## config.mk

```make
export PLATFORM = asap7
export DESIGN_NAME = sram_word_arbiter_flat
export DESIGN_NICKNAME = d
export VERILOG_FILES = /design/src/rtl/sram_word_arbiter_if.sv /design/src/rtl/sram_word_arbiter.sv /design/src/flat_wrapper.sv
export SDC_FILE = /design/constraint.sdc
export NUM_CORES = 1
export LEC_CHECK = 0
export BUFFER_PORTS_ARGS = -buffer_cell BUFx2_ASAP7_75t_R
export CORE_MARGIN = 1.5
export CORE_UTILIZATION = 49
export CORNER = TC
export DETAILED_ROUTE_END_ITERATION = 12
export PLACE_DENSITY = 0.89
export SLEW_MARGIN = 10
export SYNTH_ARGS = -nofsm -noshare
export SYNTH_HDL_FRONTEND = slang
export SYNTH_SLANG_ARGS = --single-unit
```

## constraint.sdc

```tcl
# times in ps, capacitances in fF
create_clock -name clock -period 220 [get_ports clock]
set_input_delay 22 -clock clock [delete_from_list [all_inputs] [get_ports clock]]
set_output_delay 22 -clock clock [all_outputs]
set_load 5 [all_outputs]
```

## src/rtl/sram_word_arbiter_if.sv

```systemverilog
// Requester and SRAM port-A bundle for sram_word_arbiter.
// The arbiter uses the slave modport; requesters and the SRAM model sit on master.
interface sram_word_arbiter_if #(
  parameter int ADDRESS_BITS = 12
);
  logic                    req0Valid;
  logic                    req0Write;
  logic [ADDRESS_BITS-3:0] req0Address;
  logic [3:0]              req0ByteEnables;
  logic [31:0]             req0WriteData;
  logic [31:0]             req0ReadData;
  logic                    req0Done;

  logic                    req1Valid;
  logic                    req1Write;
  logic [ADDRESS_BITS-3:0] req1Address;
  logic [3:0]              req1ByteEnables;
  logic [31:0]             req1WriteData;
  logic [31:0]             req1ReadData;
  logic                    req1Done;

  logic                    busy;
  logic                    sramWriteEnable;
  logic [ADDRESS_BITS-1:0] sramAddress;
  logic [7:0]              sramWriteData;
  logic [7:0]              sramReadData;

  modport slave (
    input  req0Valid, req0Write, req0Address, req0ByteEnables, req0WriteData,
    output req0ReadData, req0Done,
    input  req1Valid, req1Write, req1Address, req1ByteEnables, req1WriteData,
    output req1ReadData, req1Done,
    output busy, sramWriteEnable, sramAddress, sramWriteData,
    input  sramReadData
  );

  modport master (
    output req0Valid, req0Write, req0Address, req0ByteEnables, req0WriteData,
    input  req0ReadData, req0Done,
    output req1Valid, req1Write, req1Address, req1ByteEnables, req1WriteData,
    input  req1ReadData, req1Done,
    input  busy, sramWriteEnable, sramAddress, sramWriteData,
    output sramReadData
  );
endinterface

```

## src/rtl/sram_word_arbiter.sv

```systemverilog
// Arbitrates two 32-bit requesters onto one 8-bit SRAM port, turning each
// granted word access into four sequential byte accesses.
module sram_word_arbiter #(
  parameter int ADDRESS_BITS   = 12,
  parameter bit BIG_ENDIAN     = 1'b0,
  parameter bit FIXED_PRIORITY = 1'b0
) (
  input logic                clock,
  input logic                reset,
  sram_word_arbiter_if.slave bus
);

  typedef enum logic [1:0] {
    S_IDLE,
    S_ACCESS,
    S_CAPTURE,
    S_DONE
  } state_t;

  state_t                  r_state;
  state_t                  w_next_state;
  logic [1:0]              r_cnt;
  logic                    r_gnt;
  logic                    r_lastGrant;
  logic                    r_write;
  logic [ADDRESS_BITS-3:0] r_addr;
  logic [3:0]              r_be;
  logic [31:0]             r_wdata;
  logic [2:0][7:0]         r_rbuf;
  logic [31:0]             r_rdata0;
  logic [31:0]             r_rdata1;

  logic                    w_any_valid;
  logic                    w_sel;
  logic [1:0]              w_lane;
  logic [7:0]              w_byte;
  logic [31:0]             w_word;

  assign w_any_valid = bus.req0Valid | bus.req1Valid;
  // Requester 1 wins only when alone or when round-robin says it is its turn.
  assign w_sel = bus.req1Valid & (~bus.req0Valid | (!FIXED_PRIORITY & ~r_lastGrant));

  // Byte k of the word lives in lane k (little) or lane 3-k (big).
  assign w_word = BIG_ENDIAN ? {r_rbuf[0], r_rbuf[1], r_rbuf[2], bus.sramReadData}
                             : {bus.sramReadData, r_rbuf[2], r_rbuf[1], r_rbuf[0]};

  always_comb begin
    w_lane = BIG_ENDIAN ? (2'd3 - r_cnt) : r_cnt;
    unique case (w_lane)
      2'd0:    w_byte = r_wdata[7:0];
      2'd1:    w_byte = r_wdata[15:8];
      2'd2:    w_byte = r_wdata[23:16];
      default: w_byte = r_wdata[31:24];
    endcase
  end

  always_ff @(posedge clock) begin
    if (reset) r_state <= S_IDLE;
    else       r_state <= w_next_state;
  end

  always_comb begin
    w_next_state = r_state;
    unique case (r_state)
      S_IDLE:    if (w_any_valid) w_next_state = S_ACCESS;
      S_ACCESS:  if (r_cnt == 2'd3) w_next_state = r_write ? S_DONE : S_CAPTURE;
      S_CAPTURE: w_next_state = S_DONE;
      S_DONE:    w_next_state = S_IDLE;
      default:   w_next_state = S_IDLE;
    endcase
  end

  always_ff @(posedge clock) begin
    if (reset) begin
      r_cnt       <= '0;
      r_gnt       <= 1'b0;
      r_lastGrant <= 1'b1;
      r_write     <= 1'b0;
      r_addr      <= '0;
      r_be        <= '0;
      r_wdata     <= '0;
      r_rbuf      <= '0;
      r_rdata0    <= '0;
      r_rdata1    <= '0;
    end else begin
      unique case (r_state)
        S_IDLE: begin
          if (w_any_valid) begin
            r_gnt       <= w_sel;
            r_lastGrant <= w_sel;
            r_cnt       <= '0;
            r_write     <= w_sel ? bus.req1Write       : bus.req0Write;
            r_addr      <= w_sel ? bus.req1Address     : bus.req0Address;
            r_be        <= w_sel ? bus.req1ByteEnables : bus.req0ByteEnables;
            r_wdata     <= w_sel ? bus.req1WriteData   : bus.req0WriteData;
          end
        end
        S_ACCESS: begin
          r_cnt <= r_cnt + 2'd1;
          // SRAM output lags the address by one cycle: it carries byte cnt-1.
          if (!r_write) begin
            unique case (r_cnt)
              2'd1:    r_rbuf[0] <= bus.sramReadData;
              2'd2:    r_rbuf[1] <= bus.sramReadData;
              2'd3:    r_rbuf[2] <= bus.sramReadData;
              default: ;
            endcase
          end
        end
        S_CAPTURE: begin
          if (r_gnt) r_rdata1 <= w_word;
          else       r_rdata0 <= w_word;
        end
        default: ;
      endcase
    end
  end

  always_comb begin
    bus.busy            = (r_state != S_IDLE);
    bus.sramWriteEnable = 1'b0;
    bus.sramAddress     = '0;
    bus.sramWriteData   = '0;
    if (r_state == S_ACCESS) begin
      bus.sramAddress     = {r_addr, r_cnt};
      bus.sramWriteData   = w_byte;
      // Gated by reset so a reset cycle never commits the byte in flight.
      bus.sramWriteEnable = r_write & r_be[r_cnt] & ~reset;
    end
    bus.req0Done = (r_state == S_DONE) & ~r_gnt;
    bus.req1Done = (r_state == S_DONE) &  r_gnt;
  end

  assign bus.req0ReadData = r_rdata0;
  assign bus.req1ReadData = r_rdata1;

endmodule

```

## src/flat_wrapper.sv

```systemverilog
// flat-port wrapper written by rule: the top's interface ports become plain ports
module sram_word_arbiter_flat 
#(
  parameter int ADDRESS_BITS   = 12,
  parameter bit BIG_ENDIAN     = 1'b0,
  parameter bit FIXED_PRIORITY = 1'b0
)
  (clock, reset, bus_req0Valid, bus_req0Write, bus_req0Address, bus_req0ByteEnables, bus_req0WriteData, bus_req0ReadData, bus_req0Done, bus_req1Valid, bus_req1Write, bus_req1Address, bus_req1ByteEnables, bus_req1WriteData, bus_req1ReadData, bus_req1Done, bus_busy, bus_sramWriteEnable, bus_sramAddress, bus_sramWriteData, bus_sramReadData);
  sram_word_arbiter_if #(.ADDRESS_BITS(ADDRESS_BITS)) bus_i ();
  input logic clock;
  input logic reset;
  input wire logic [$bits(bus_i.req0Valid)-1:0] bus_req0Valid;
  input wire logic [$bits(bus_i.req0Write)-1:0] bus_req0Write;
  input wire logic [$bits(bus_i.req0Address)-1:0] bus_req0Address;
  input wire logic [$bits(bus_i.req0ByteEnables)-1:0] bus_req0ByteEnables;
  input wire logic [$bits(bus_i.req0WriteData)-1:0] bus_req0WriteData;
  output wire logic [$bits(bus_i.req0ReadData)-1:0] bus_req0ReadData;
  output wire logic [$bits(bus_i.req0Done)-1:0] bus_req0Done;
  input wire logic [$bits(bus_i.req1Valid)-1:0] bus_req1Valid;
  input wire logic [$bits(bus_i.req1Write)-1:0] bus_req1Write;
  input wire logic [$bits(bus_i.req1Address)-1:0] bus_req1Address;
  input wire logic [$bits(bus_i.req1ByteEnables)-1:0] bus_req1ByteEnables;
  input wire logic [$bits(bus_i.req1WriteData)-1:0] bus_req1WriteData;
  output wire logic [$bits(bus_i.req1ReadData)-1:0] bus_req1ReadData;
  output wire logic [$bits(bus_i.req1Done)-1:0] bus_req1Done;
  output wire logic [$bits(bus_i.busy)-1:0] bus_busy;
  output wire logic [$bits(bus_i.sramWriteEnable)-1:0] bus_sramWriteEnable;
  output wire logic [$bits(bus_i.sramAddress)-1:0] bus_sramAddress;
  output wire logic [$bits(bus_i.sramWriteData)-1:0] bus_sramWriteData;
  input wire logic [$bits(bus_i.sramReadData)-1:0] bus_sramReadData;
  assign bus_i.req0Valid = bus_req0Valid;
  assign bus_i.req0Write = bus_req0Write;
  assign bus_i.req0Address = bus_req0Address;
  assign bus_i.req0ByteEnables = bus_req0ByteEnables;
  assign bus_i.req0WriteData = bus_req0WriteData;
  assign bus_req0ReadData = bus_i.req0ReadData;
  assign bus_req0Done = bus_i.req0Done;
  assign bus_i.req1Valid = bus_req1Valid;
  assign bus_i.req1Write = bus_req1Write;
  assign bus_i.req1Address = bus_req1Address;
  assign bus_i.req1ByteEnables = bus_req1ByteEnables;
  assign bus_i.req1WriteData = bus_req1WriteData;
  assign bus_req1ReadData = bus_i.req1ReadData;
  assign bus_req1Done = bus_i.req1Done;
  assign bus_busy = bus_i.busy;
  assign bus_sramWriteEnable = bus_i.sramWriteEnable;
  assign bus_sramAddress = bus_i.sramAddress;
  assign bus_sramWriteData = bus_i.sramWriteData;
  assign bus_i.sramReadData = bus_sramReadData;
  sram_word_arbiter #(.ADDRESS_BITS(ADDRESS_BITS), .BIG_ENDIAN(BIG_ENDIAN), .FIXED_PRIORITY(FIXED_PRIORITY)) u_core (.clock(clock), .reset(reset), .bus(bus_i));
endmodule
```

==> impl_metrics.py, run 1 <==
metrics = {
    "min_path": {
        "min_path_type": "in2reg",
        "min_from": "bus_req0Address[1]",
        "min_delay_path_depth": 4,
        "min_to": "u_core.r_addr[1]",
    },
    "clock_tree": {
        "ctsHtreeMaxLevel": 4,
        "clock_path_buffers": 2,
        "cts_tree": "done",
        "clock-sinks": 141,
        "clock_latency_ps": 87,
        "cts_made_buffers": 17,
        "root_buffer": "BUFx4",
        "clk_pin_slew_worst_paths_ps": 18,
    },
    "pwr": {
        "p_leak_nw": 153,
        "netSwitchingFraction_pct": 28.3,
        "p_clk_share_pct": 38.9,
        "finalPower_mw": 2.11,
        "pwr_density_cell_mw_per_mm2": 14900,
        "vdd_drop_max_v": 0.00658,
        "net-switching-power_mw": 0.597,
        "power_frac_seq_pct": 39.9,
        "power_frac_comb_pct": 21.1,
        "internal-power_mw": 1.51,
    },
    "critical_path": {
        "worstPathArrival_ps": 304,
        "worst-r2r-setup-slack_ps": -43,
        "cp_slowest_cell": "DFFHQNx1",
        "worstPathRequired_ps": 198,
        "path_cells": "BUFx6f > AND2x2 > AO21x1 > AO221x1 > AOI21x1 > BUFx3",
        "slowest_delay_ps": 65,
        "r2r_end": "u_core.r_rbuf[9]",
        "path_buf_inv": 2,
        "reg2reg_depth": 8,
        "path_class": "reg2out",
        "start_kind": "register",
        "critPathTopFamily": "compound AO/OA/AOI/OAI gates",
        "path_max_fanout": 7,
        "r2r_start": "u_core.r_state[1]",
        "critPathCaptureType": "primary output",
    },
    "floorplan": {
        "core_um2": 191,
        "start_util_pct": 49.8,
        "num_rows": 51,
        "die_area_um2": 287,
        "io_pins": 194,
        "die_h_um": 16.9,
        "die_w_um": 16.9,
    },
    "run_status": {
        "violations": "negative setup slack",
        "outcome": "finished with violations",
    },
    "placed_design": {
        "dp_hpwl_um": 1620,
        "io_buffers": 193,
        "dp_slack_ps": -17.6,
        "finalWeightedCongestion": 0.563,
    },
    "timing": {
        "skew_ps": 7.10,
        "drv_slew": 0,
        "max_freq_ghz": 3.07,
        "rsz0062_at_grt": "true",
        "setup_viol": 161,
        "slew_headroom_pct": 69.3,
        "finalHoldViolCount": 0,
        "period_share_pct": 148,
        "worstMarginPinSlew_ps": 98.2,
        "period_minus_slack_ps": 326,
        "setup_ws_ps": -106,
    },
    "logic_synthesis": {
        "yosys.area.top_type": "DFFHQNx1",
        "ys_top_cells_by_area": "DFFHQNx1 43%, OA211x2 17%, NAND2x1 11%",
        "yosysSeqAreaShare_pct": 43.2,
        "yosys.area.top_type_share_pct": 43.2,
        "syn_area_per_cell_um2": 0.131,
        "yosysUniqueCellTypes": 25,
        "synthesis.nets": 832,
        "syn_inst": 726,
        "syn-cell-area_um2": 95.2,
        "yosys_warnings": 1,
        "synth_seq_cells": 141,
    },
    "finish": {
        "seq_area_um2": 41.1,
        "area_growth_pct": 48.4,
        "layout_commonest_cell": "BUFx2",
        "final_nets": 1212,
        "layout_common_cells": "314 x BUFx2, 141 x DFFHQNx1, 135 x OA211x2",
        "fillCellCount": 609,
        "multiInputGateArea_um2": 47.1,
        "n_antenna_cell": 0,
        "drive_gt1_share_pct": 63.8,
    },
    "drt": {
        "first_iter_violations": 211,
        "m2_length_um": 962,
        "drc": 0,
        "wire_per_inst_um": 2.64,
        "drt_first_pass_iters": 5,
        "drt_wl_total_um": 3220,
        "antenna_left": 0,
        "m4_length_um": 482,
        "vias": 9057,
        "avgViaCountPerCell": 7.42,
        "m3_wirelength_um": 1620,
    },
    "global_routing": {
        "grt_pass1_vias": 8020,
        "overflow": 0,
        "grt_pass1_wl_um": 4350,
        "grt_util_all_layers_pct": 12.2,
        "grt_max_degree": 66,
    },
    "flow_run": {
        "drv_cap": 0,
    },
}
cells by family (layout without fill, tap and decap cells):
group	count (synthesis)	in the layout	synth area share [%]
AOI/OAI and AO/OA	223	223	25.8
buffers and inverters	137	528	10.2
DFF	141	141	43.2
and+or+nand+nor	225	227	20.9
worst register-to-register path, stage by stage (launching register included):
cell and delay (ps):
DFFHQNx1 58, BUFx3 23, BUFx6f 19, INVx8 10, BUFx12f 17, OR5x1 44, BUFx6f 28, NAND2x1 21
OA211x2 30
flip-flops by register name, summed over array words and instances (netlist names):
name                     count
u_core.r_be                  4
u_core.r_addr               10
u_core.r_rbuf               24
u_core.bus.req1ReadData     32
u_core.r_cnt                 2
u_core.r_gnt                 1
u_core.r_write               1
u_core.r_lastGrant           1
u_core.bus.req0ReadData     32
u_core.r_state               2
u_core.r_wdata              32
layout make-up:
class	instances	area share [%]
multi-input cells	450	33.3
clock inverters	12	1.82
clock buffers	20	3.09
well taps	102	2.11
flip-flops and latches	141	29.1
repair buffers	420	28.1
inverters	76	2.46
stage by stage:
step,TNS (ps),util (%),hold slack (ps),std cells,instance area [um^2]
floorplan,-1664,-,16.7,726,96.9
global placement,-1084,58.0,45.6,994,111
detailed placement,-1179,58.0,45.9,994,111
CTS,-4839,71.0,0.446,1188,136
global route,-6966,73.9,-1.16,1221,141
finish,-5962,73.9,3.06,1221,141
per-layer routing:
layer / up-vias / part of all wire, % / track usage [%]
M1: 3214 / - / -
M4: 158 / 15 / 5.34
M6: 0 / 0 / 0
M5: 0 / 4.9 / 4.13
M2: 4709 / 30 / 24.2
M3: 976 / 50 / 25.5
M7: - / 0 / 0
cells in the mapped netlist, drive strengths merged:
master / instances
AND2: 57
AND3: 6
AND4: 2
AO21: 59
AO221: 8
AOI21: 9
AOI211: 2
BUF: 61
DFFHQN: 141
INV: 76
NAND2: 121
NOR2: 14
OA21: 9
OA211: 135
OAI21: 1
OR2: 18
OR3: 4
OR5: 3
power by group through the flow:
stage	registers [mW]	clock network, mW	logic [mW]
finish	0.843	0.822	0.446
CTS	0.840	0.813	0.397
floorplan	0.860	0	0.242
global placement	0.864	0	0.292
detailed placement	0.864	0	0.295
global route	0.843	0.843	0.455
worst max-delay path by stage:
stage	cells after the start	endpoint	start
2_1_floorplan	7	u_core.r_rbuf[13]	u_core.r_state[1]
3_3_place_gp	6	u_core.r_wdata[15]	u_core.r_state[0]
3_5_place_dp	6	u_core.r_wdata[15]	u_core.r_state[0]
4_1_cts	6	bus_sramWriteData[0]	u_core.r_cnt[0]
5_1_grt	6	bus_sramWriteData[7]	u_core.r_cnt[0]
6_report	6	bus_sramWriteData[3]	u_core.r_cnt[0]
repair_timing:
action | in CTS | in global routing
pin swaps | 53 | 34
hold buffers | 123 | 21
gates cloned | 23 | 6
resized for setup | 140 | 57
endpoints found under the hold margin | 78 | 19
setup endpoints to repair | 146 | 161
setup buffers | 17 | 11
Note: power is estimated with default switching activity, not from simulation.
==> inputs of run 2 (changes only) <==
Settings changed: CORE_MARGIN 1.5 to 1.
==> impl_metrics.py, run 2 (same netlist as run 1, synthesis figures left out) <==
metrics = {
    "clock_tree": {
        "clock_latency_ps": 85,
        "clock-sinks": 141,
        "root_buffer": "BUFx4",
        "clk_pin_slew_worst_paths_ps": 18,
        "cts_tree": "done",
        "ctsHtreeMaxLevel": 4,
        "clock_path_buffers": 2,
        "cts_made_buffers": 17,
    },
    "finish": {
        "layout_common_cells": "298 x BUFx2, 140 x DFFHQNx1, 135 x OA211x2",
        "fin_cells": 1203,
        "n_antenna_cell": 0,
        "area_growth_pct": 45.9,
        "final_nets": 1194,
        "drive_gt1_share_pct": 63.9,
        "layout_commonest_cell": "BUFx2",
    },
    "floorplan": {
        "die_w_um": 15.9,
        "die_h_um": 15.9,
        "io_pins": 194,
        "core_um2": 191,
        "num_rows": 51,
        "die_area_um2": 254,
        "start_util_pct": 49.8,
    },
    "global_routing": {
        "grt_pass1_vias": 8279,
        "overflow": 0,
        "grt_util_all_layers_pct": 13.7,
        "grt_max_degree": 83,
        "grt_pass1_wl_um": 4300,
    },
    "min_path": {
        "min_delay_path_depth": 4,
        "min_path_type": "in2reg",
    },
    "critical_path": {
        "worstPathArrival_ps": 302,
        "path_max_fanout": 13,
        "worst-r2r-setup-slack_ps": -53,
        "path_class": "reg2out",
        "start_kind": "register",
        "critPathCaptureType": "primary output",
        "worstPathRequired_ps": 198,
        "reg2reg_depth": 7,
    },
    "timing": {
        "setup_viol": 162,
        "finalHoldViolCount": 0,
        "period_share_pct": 147,
        "hold_ws_ps": 3.75,
        "drv_slew": 0,
        "rsz0062_at_grt": "true",
        "period_minus_slack_ps": 324,
        "setup_ws_ps": -104,
        "max_freq_ghz": 3.08,
        "worstMarginPinSlew_ps": 102,
        "slew_headroom_pct": 68.3,
        "skew_ps": 6.04,
    },
    "pwr": {
        "finalPower_mw": 2.11,
        "pwr_density_cell_mw_per_mm2": 15200,
        "vdd_drop_max_v": 0.00769,
        "p_leak_nw": 152,
    },
    "placed_design": {
        "dp_hpwl_um": 1520,
        "io_buffers": 193,
        "dp_slack_ps": -19.5,
        "dp_cells": 996,
        "finalWeightedCongestion": 0.563,
    },
    "drt": {
        "avgViaCountPerCell": 7.21,
        "drc": 0,
        "drt_first_pass_iters": 4,
        "antenna_left": 0,
        "drt_wl_total_um": 2930,
        "vias": 8673,
        "first_iter_violations": 253,
        "wire_per_inst_um": 2.44,
    },
    "run_status": {
        "violations": "negative setup slack",
        "outcome": "finished with violations",
    },
    "flow_run": {
        "drv_cap": 0,
    },
}
[run 2: changes by cell type in the layout (fill, tap and decap cells not counted), sizes merged]
cell / before / now
CKINVDC: 6 / 1
INV: 82 / 86
BUF: 440 / 421
OR2: 18 / 19
AND3: 7 / 8
[run 2: repair_timing]
item | in CTS | in global routing
setup endpoints to repair | 160 | 163
pin swaps | 46 | 31
endpoints found under the hold margin | 77 | 2
hold buffers | 122 | 2
setup buffers | 20 | 6
gates cloned | 29 | 1
gates resized for setup | 153 | 39
[run 2: path summary, 6_finish.rpt]
kind | endpoint | from
hold / removal | u_core.r_addr[7] | bus_req0Address[7]
setup / recovery | bus_sramWriteEnable | u_core.r_cnt[0]
setup reg to reg | u_core.r_rbuf[10] | u_core.r_state[0]
hold reg to reg | u_core.bus.req1ReadData[19] | u_core.bus.req1ReadData[19]
[run 2: layout make-up]
| cell class | instances | area, um^2 |
|---|---|---|
| clock inverters | 11 | 1.52 |
| inverters | 76 | 3.47 |
| clock buffers | 21 | 4.75 |
| flip-flops and latches | 141 | 41.1 |
| repair buffers | 400 | 37.2 |
| well taps | 102 | 2.97 |
| multi-input cells | 452 | 47.8 |
| fillers | 654 | 52.3 |
[run 2: power by group]
part	switching (mW)	internal, mW	leakage (nW)
Clock	0.366	0.493	8.96
Sequential	0.0345	0.807	31.3
Combinational	0.178	0.235	112
Total	0.579	1.54	152
[run 2: routing by layer]
layer  track usage, %  wire length (um)
M2               26.8               870
M3               29.3              1490
M4               5.87               430
M5               4.70               140
M6                  0                 0
M7                  0                 0
[run 2: through the flow]
stage | TNS, ps | area (um^2) | util (%)
finish | -6963 | 139 | 72.6
global route | -7703 | 139 | 72.6
CTS | -5480 | 137 | 71.5
detailed placement | -1430 | 111 | 58.1
global placement | -1248 | 111 | 58.1
floorplan | -1664 | 96.9 | -
[run 2: critical path, cell delays in order (launching register included)]
cell,delay (ps)
DFFHQNx1,61
BUFx6f,28
BUFx3,27
NAND2x1,11
OA211x2,37
OA21x2,24
BUFx2,27
==> inputs of run 3 (changes only) <==
Settings changed: MAX_ROUTING_LAYER set to M5, REMOVE_ABC_BUFFERS set to 1.
==> impl_metrics.py, run 3 (same netlist as run 1, synthesis figures left out) <==
metrics = {
    "min_path": {
        "min_path_type": "in2reg",
    },
    "drt": {
        "avgViaCountPerCell": 7.00,
        "antenna_left": 0,
        "drt_first_pass_iters": 4,
        "vias": 8433,
        "wire_per_inst_um": 2.29,
        "drt_wl_total_um": 2760,
        "m2_length_um": 888,
        "drc": 0,
        "first_iter_violations": 284,
        "m4_length_um": 377,
        "m3_wirelength_um": 1390,
    },
    "clock_tree": {
        "cts_made_buffers": 17,
        "clock-sinks": 141,
        "ctsHtreeMaxLevel": 4,
        "root_buffer": "BUFx4",
        "clk_pin_slew_worst_paths_ps": 16,
        "cts_tree": "done",
        "clock_path_buffers": 2,
        "clock_latency_ps": 84,
    },
    "global_routing": {
        "grt_util_all_layers_pct": 16.7,
        "overflow": 0,
        "grt_pass1_vias": 7886,
        "grt_pass1_wl_um": 4070,
        "grt_max_degree": 75,
    },
    "floorplan": {
        "die_h_um": 15.9,
        "die_area_um2": 254,
        "start_util_pct": 49.8,
        "die_w_um": 15.9,
        "num_rows": 51,
        "core_um2": 191,
        "io_pins": 194,
    },
    "finish": {
        "stdcell_area_um2": 139,
        "drive_gt1_share_pct": 63.2,
        "area_growth_pct": 45.8,
        "layout_commonest_cell": "BUFx2",
        "final_nets": 1196,
        "layout_common_cells": "295 x BUFx2, 140 x DFFHQNx1, 135 x OA211x2",
        "n_antenna_cell": 0,
    },
    "timing": {
        "setup_ws_ps": -97.1,
        "fin_setup_tns_ps": -6219,
        "drv_slew": 0,
        "slew_headroom_pct": 72.2,
        "max_freq_ghz": 3.15,
        "rsz0062_at_grt": "true",
        "hold_ws_ps": 4.99,
        "finalHoldViolCount": 0,
        "period_share_pct": 144,
        "worstMarginPinSlew_ps": 88.8,
        "skew_ps": 4.85,
        "period_minus_slack_ps": 317,
        "setup_viol": 162,
    },
    "flow_run": {
        "drv_cap": 0,
    },
    "placed_design": {
        "dp_hpwl_um": 1470,
        "place_area_um2": 111,
        "finalWeightedCongestion": 0.582,
        "io_buffers": 193,
    },
    "run_status": {
        "violations": "negative setup slack",
        "outcome": "finished with violations",
    },
    "critical_path": {
        "path_class": "reg2out",
        "worstPathRequired_ps": 198,
        "start_kind": "register",
        "path_max_fanout": 9,
        "critPathCaptureType": "primary output",
        "worstPathArrival_ps": 295,
    },
    "pwr": {
        "pwr_density_cell_mw_per_mm2": 15300,
        "p_leak_nw": 152,
        "finalPower_mw": 2.12,
        "vdd_drop_max_v": 0.00511,
    },
}
run 3: cell types whose count changed in the layout (fill, tap and decap cells not counted), sizes merged:
cell,change
OR2,+1
INV,-2
NAND2,-1
CKINVDC,-1
BUF,+4
run 3: path summary, 6_finish.rpt:
kind | from | endpoint | slack, ps | cells past startpoint
hold reg to reg | u_core.r_lastGrant | u_core.r_lastGrant | 75 | 2
hold / removal | bus_req0Address[0] | u_core.r_addr[0] | 5 | 4
setup / recovery | u_core.r_cnt[0] | bus_sramWriteData[1] | -97 | 6
setup reg to reg | u_core.r_state[0] | u_core.r_wdata[21] | -54 | 9
run 3: critical path: stages, from the launching register on:
cell,delay [ps]
DFFHQNx1,61
BUFx6f,28
AND2x2,23
AO21x1,22
AO221x1,31
AOI21x1,15
BUFx3,28
run 3: final cells by class:
cell class                 instances  area, um^2
clock buffer                      23        5.21
inverter                          76        3.46
clock inverter                     8       0.758
tap                              102        2.97
multi-input combinational        452        47.3
sequential                       141        41.1
timing repair buffer             402        38.0
fill                             769        52.3
run 3: per-layer routing:
| layer | vias to the layer above | share of wire [%] | global-route usage, % |
|---|---|---|---|
| M1 | 3184 | - | - |
| M2 | 4418 | 32 | 26.3 |
| M3 | 723 | 51 | 26.8 |
| M4 | 108 | 14 | 5.74 |
| M5 | 0 | 3.6 | 3.72 |
| M6 | 0 | 0 | - |
| M7 | - | 0 | - |
run 3: what timing repair did:
action | in CTS | in global routing
setup endpoints to repair | 160 | 163
gates resized for setup | 130 | 80
hold buffers | 121 | 4
endpoints found under the hold margin | 90 | 4
pin swaps | 16 | 49
setup buffers | 17 | 14
gates cloned | 22 | 8
run 3: through the flow:
| stage | std cells | setup WS (ps) | utilization [%] |
|---|---|---|---|
| after floorplan | 665 | -179 | - |
| after global placement | 999 | -14.5 | 57.9 |
| after detailed placement | 999 | -16.2 | 57.9 |
| after CTS | 1189 | -96.9 | 70.3 |
| after global routing | 1204 | -104 | 72.6 |
| final | 1204 | -97.1 | 72.6 |
run 3: report_power, final:
part	switching (mW)	internal, mW	total (mW)
clock	0.328	0.519	0.847
combinational	0.182	0.246	0.428
sequential	0.0343	0.810	0.844
total	0.544	1.57	2.12
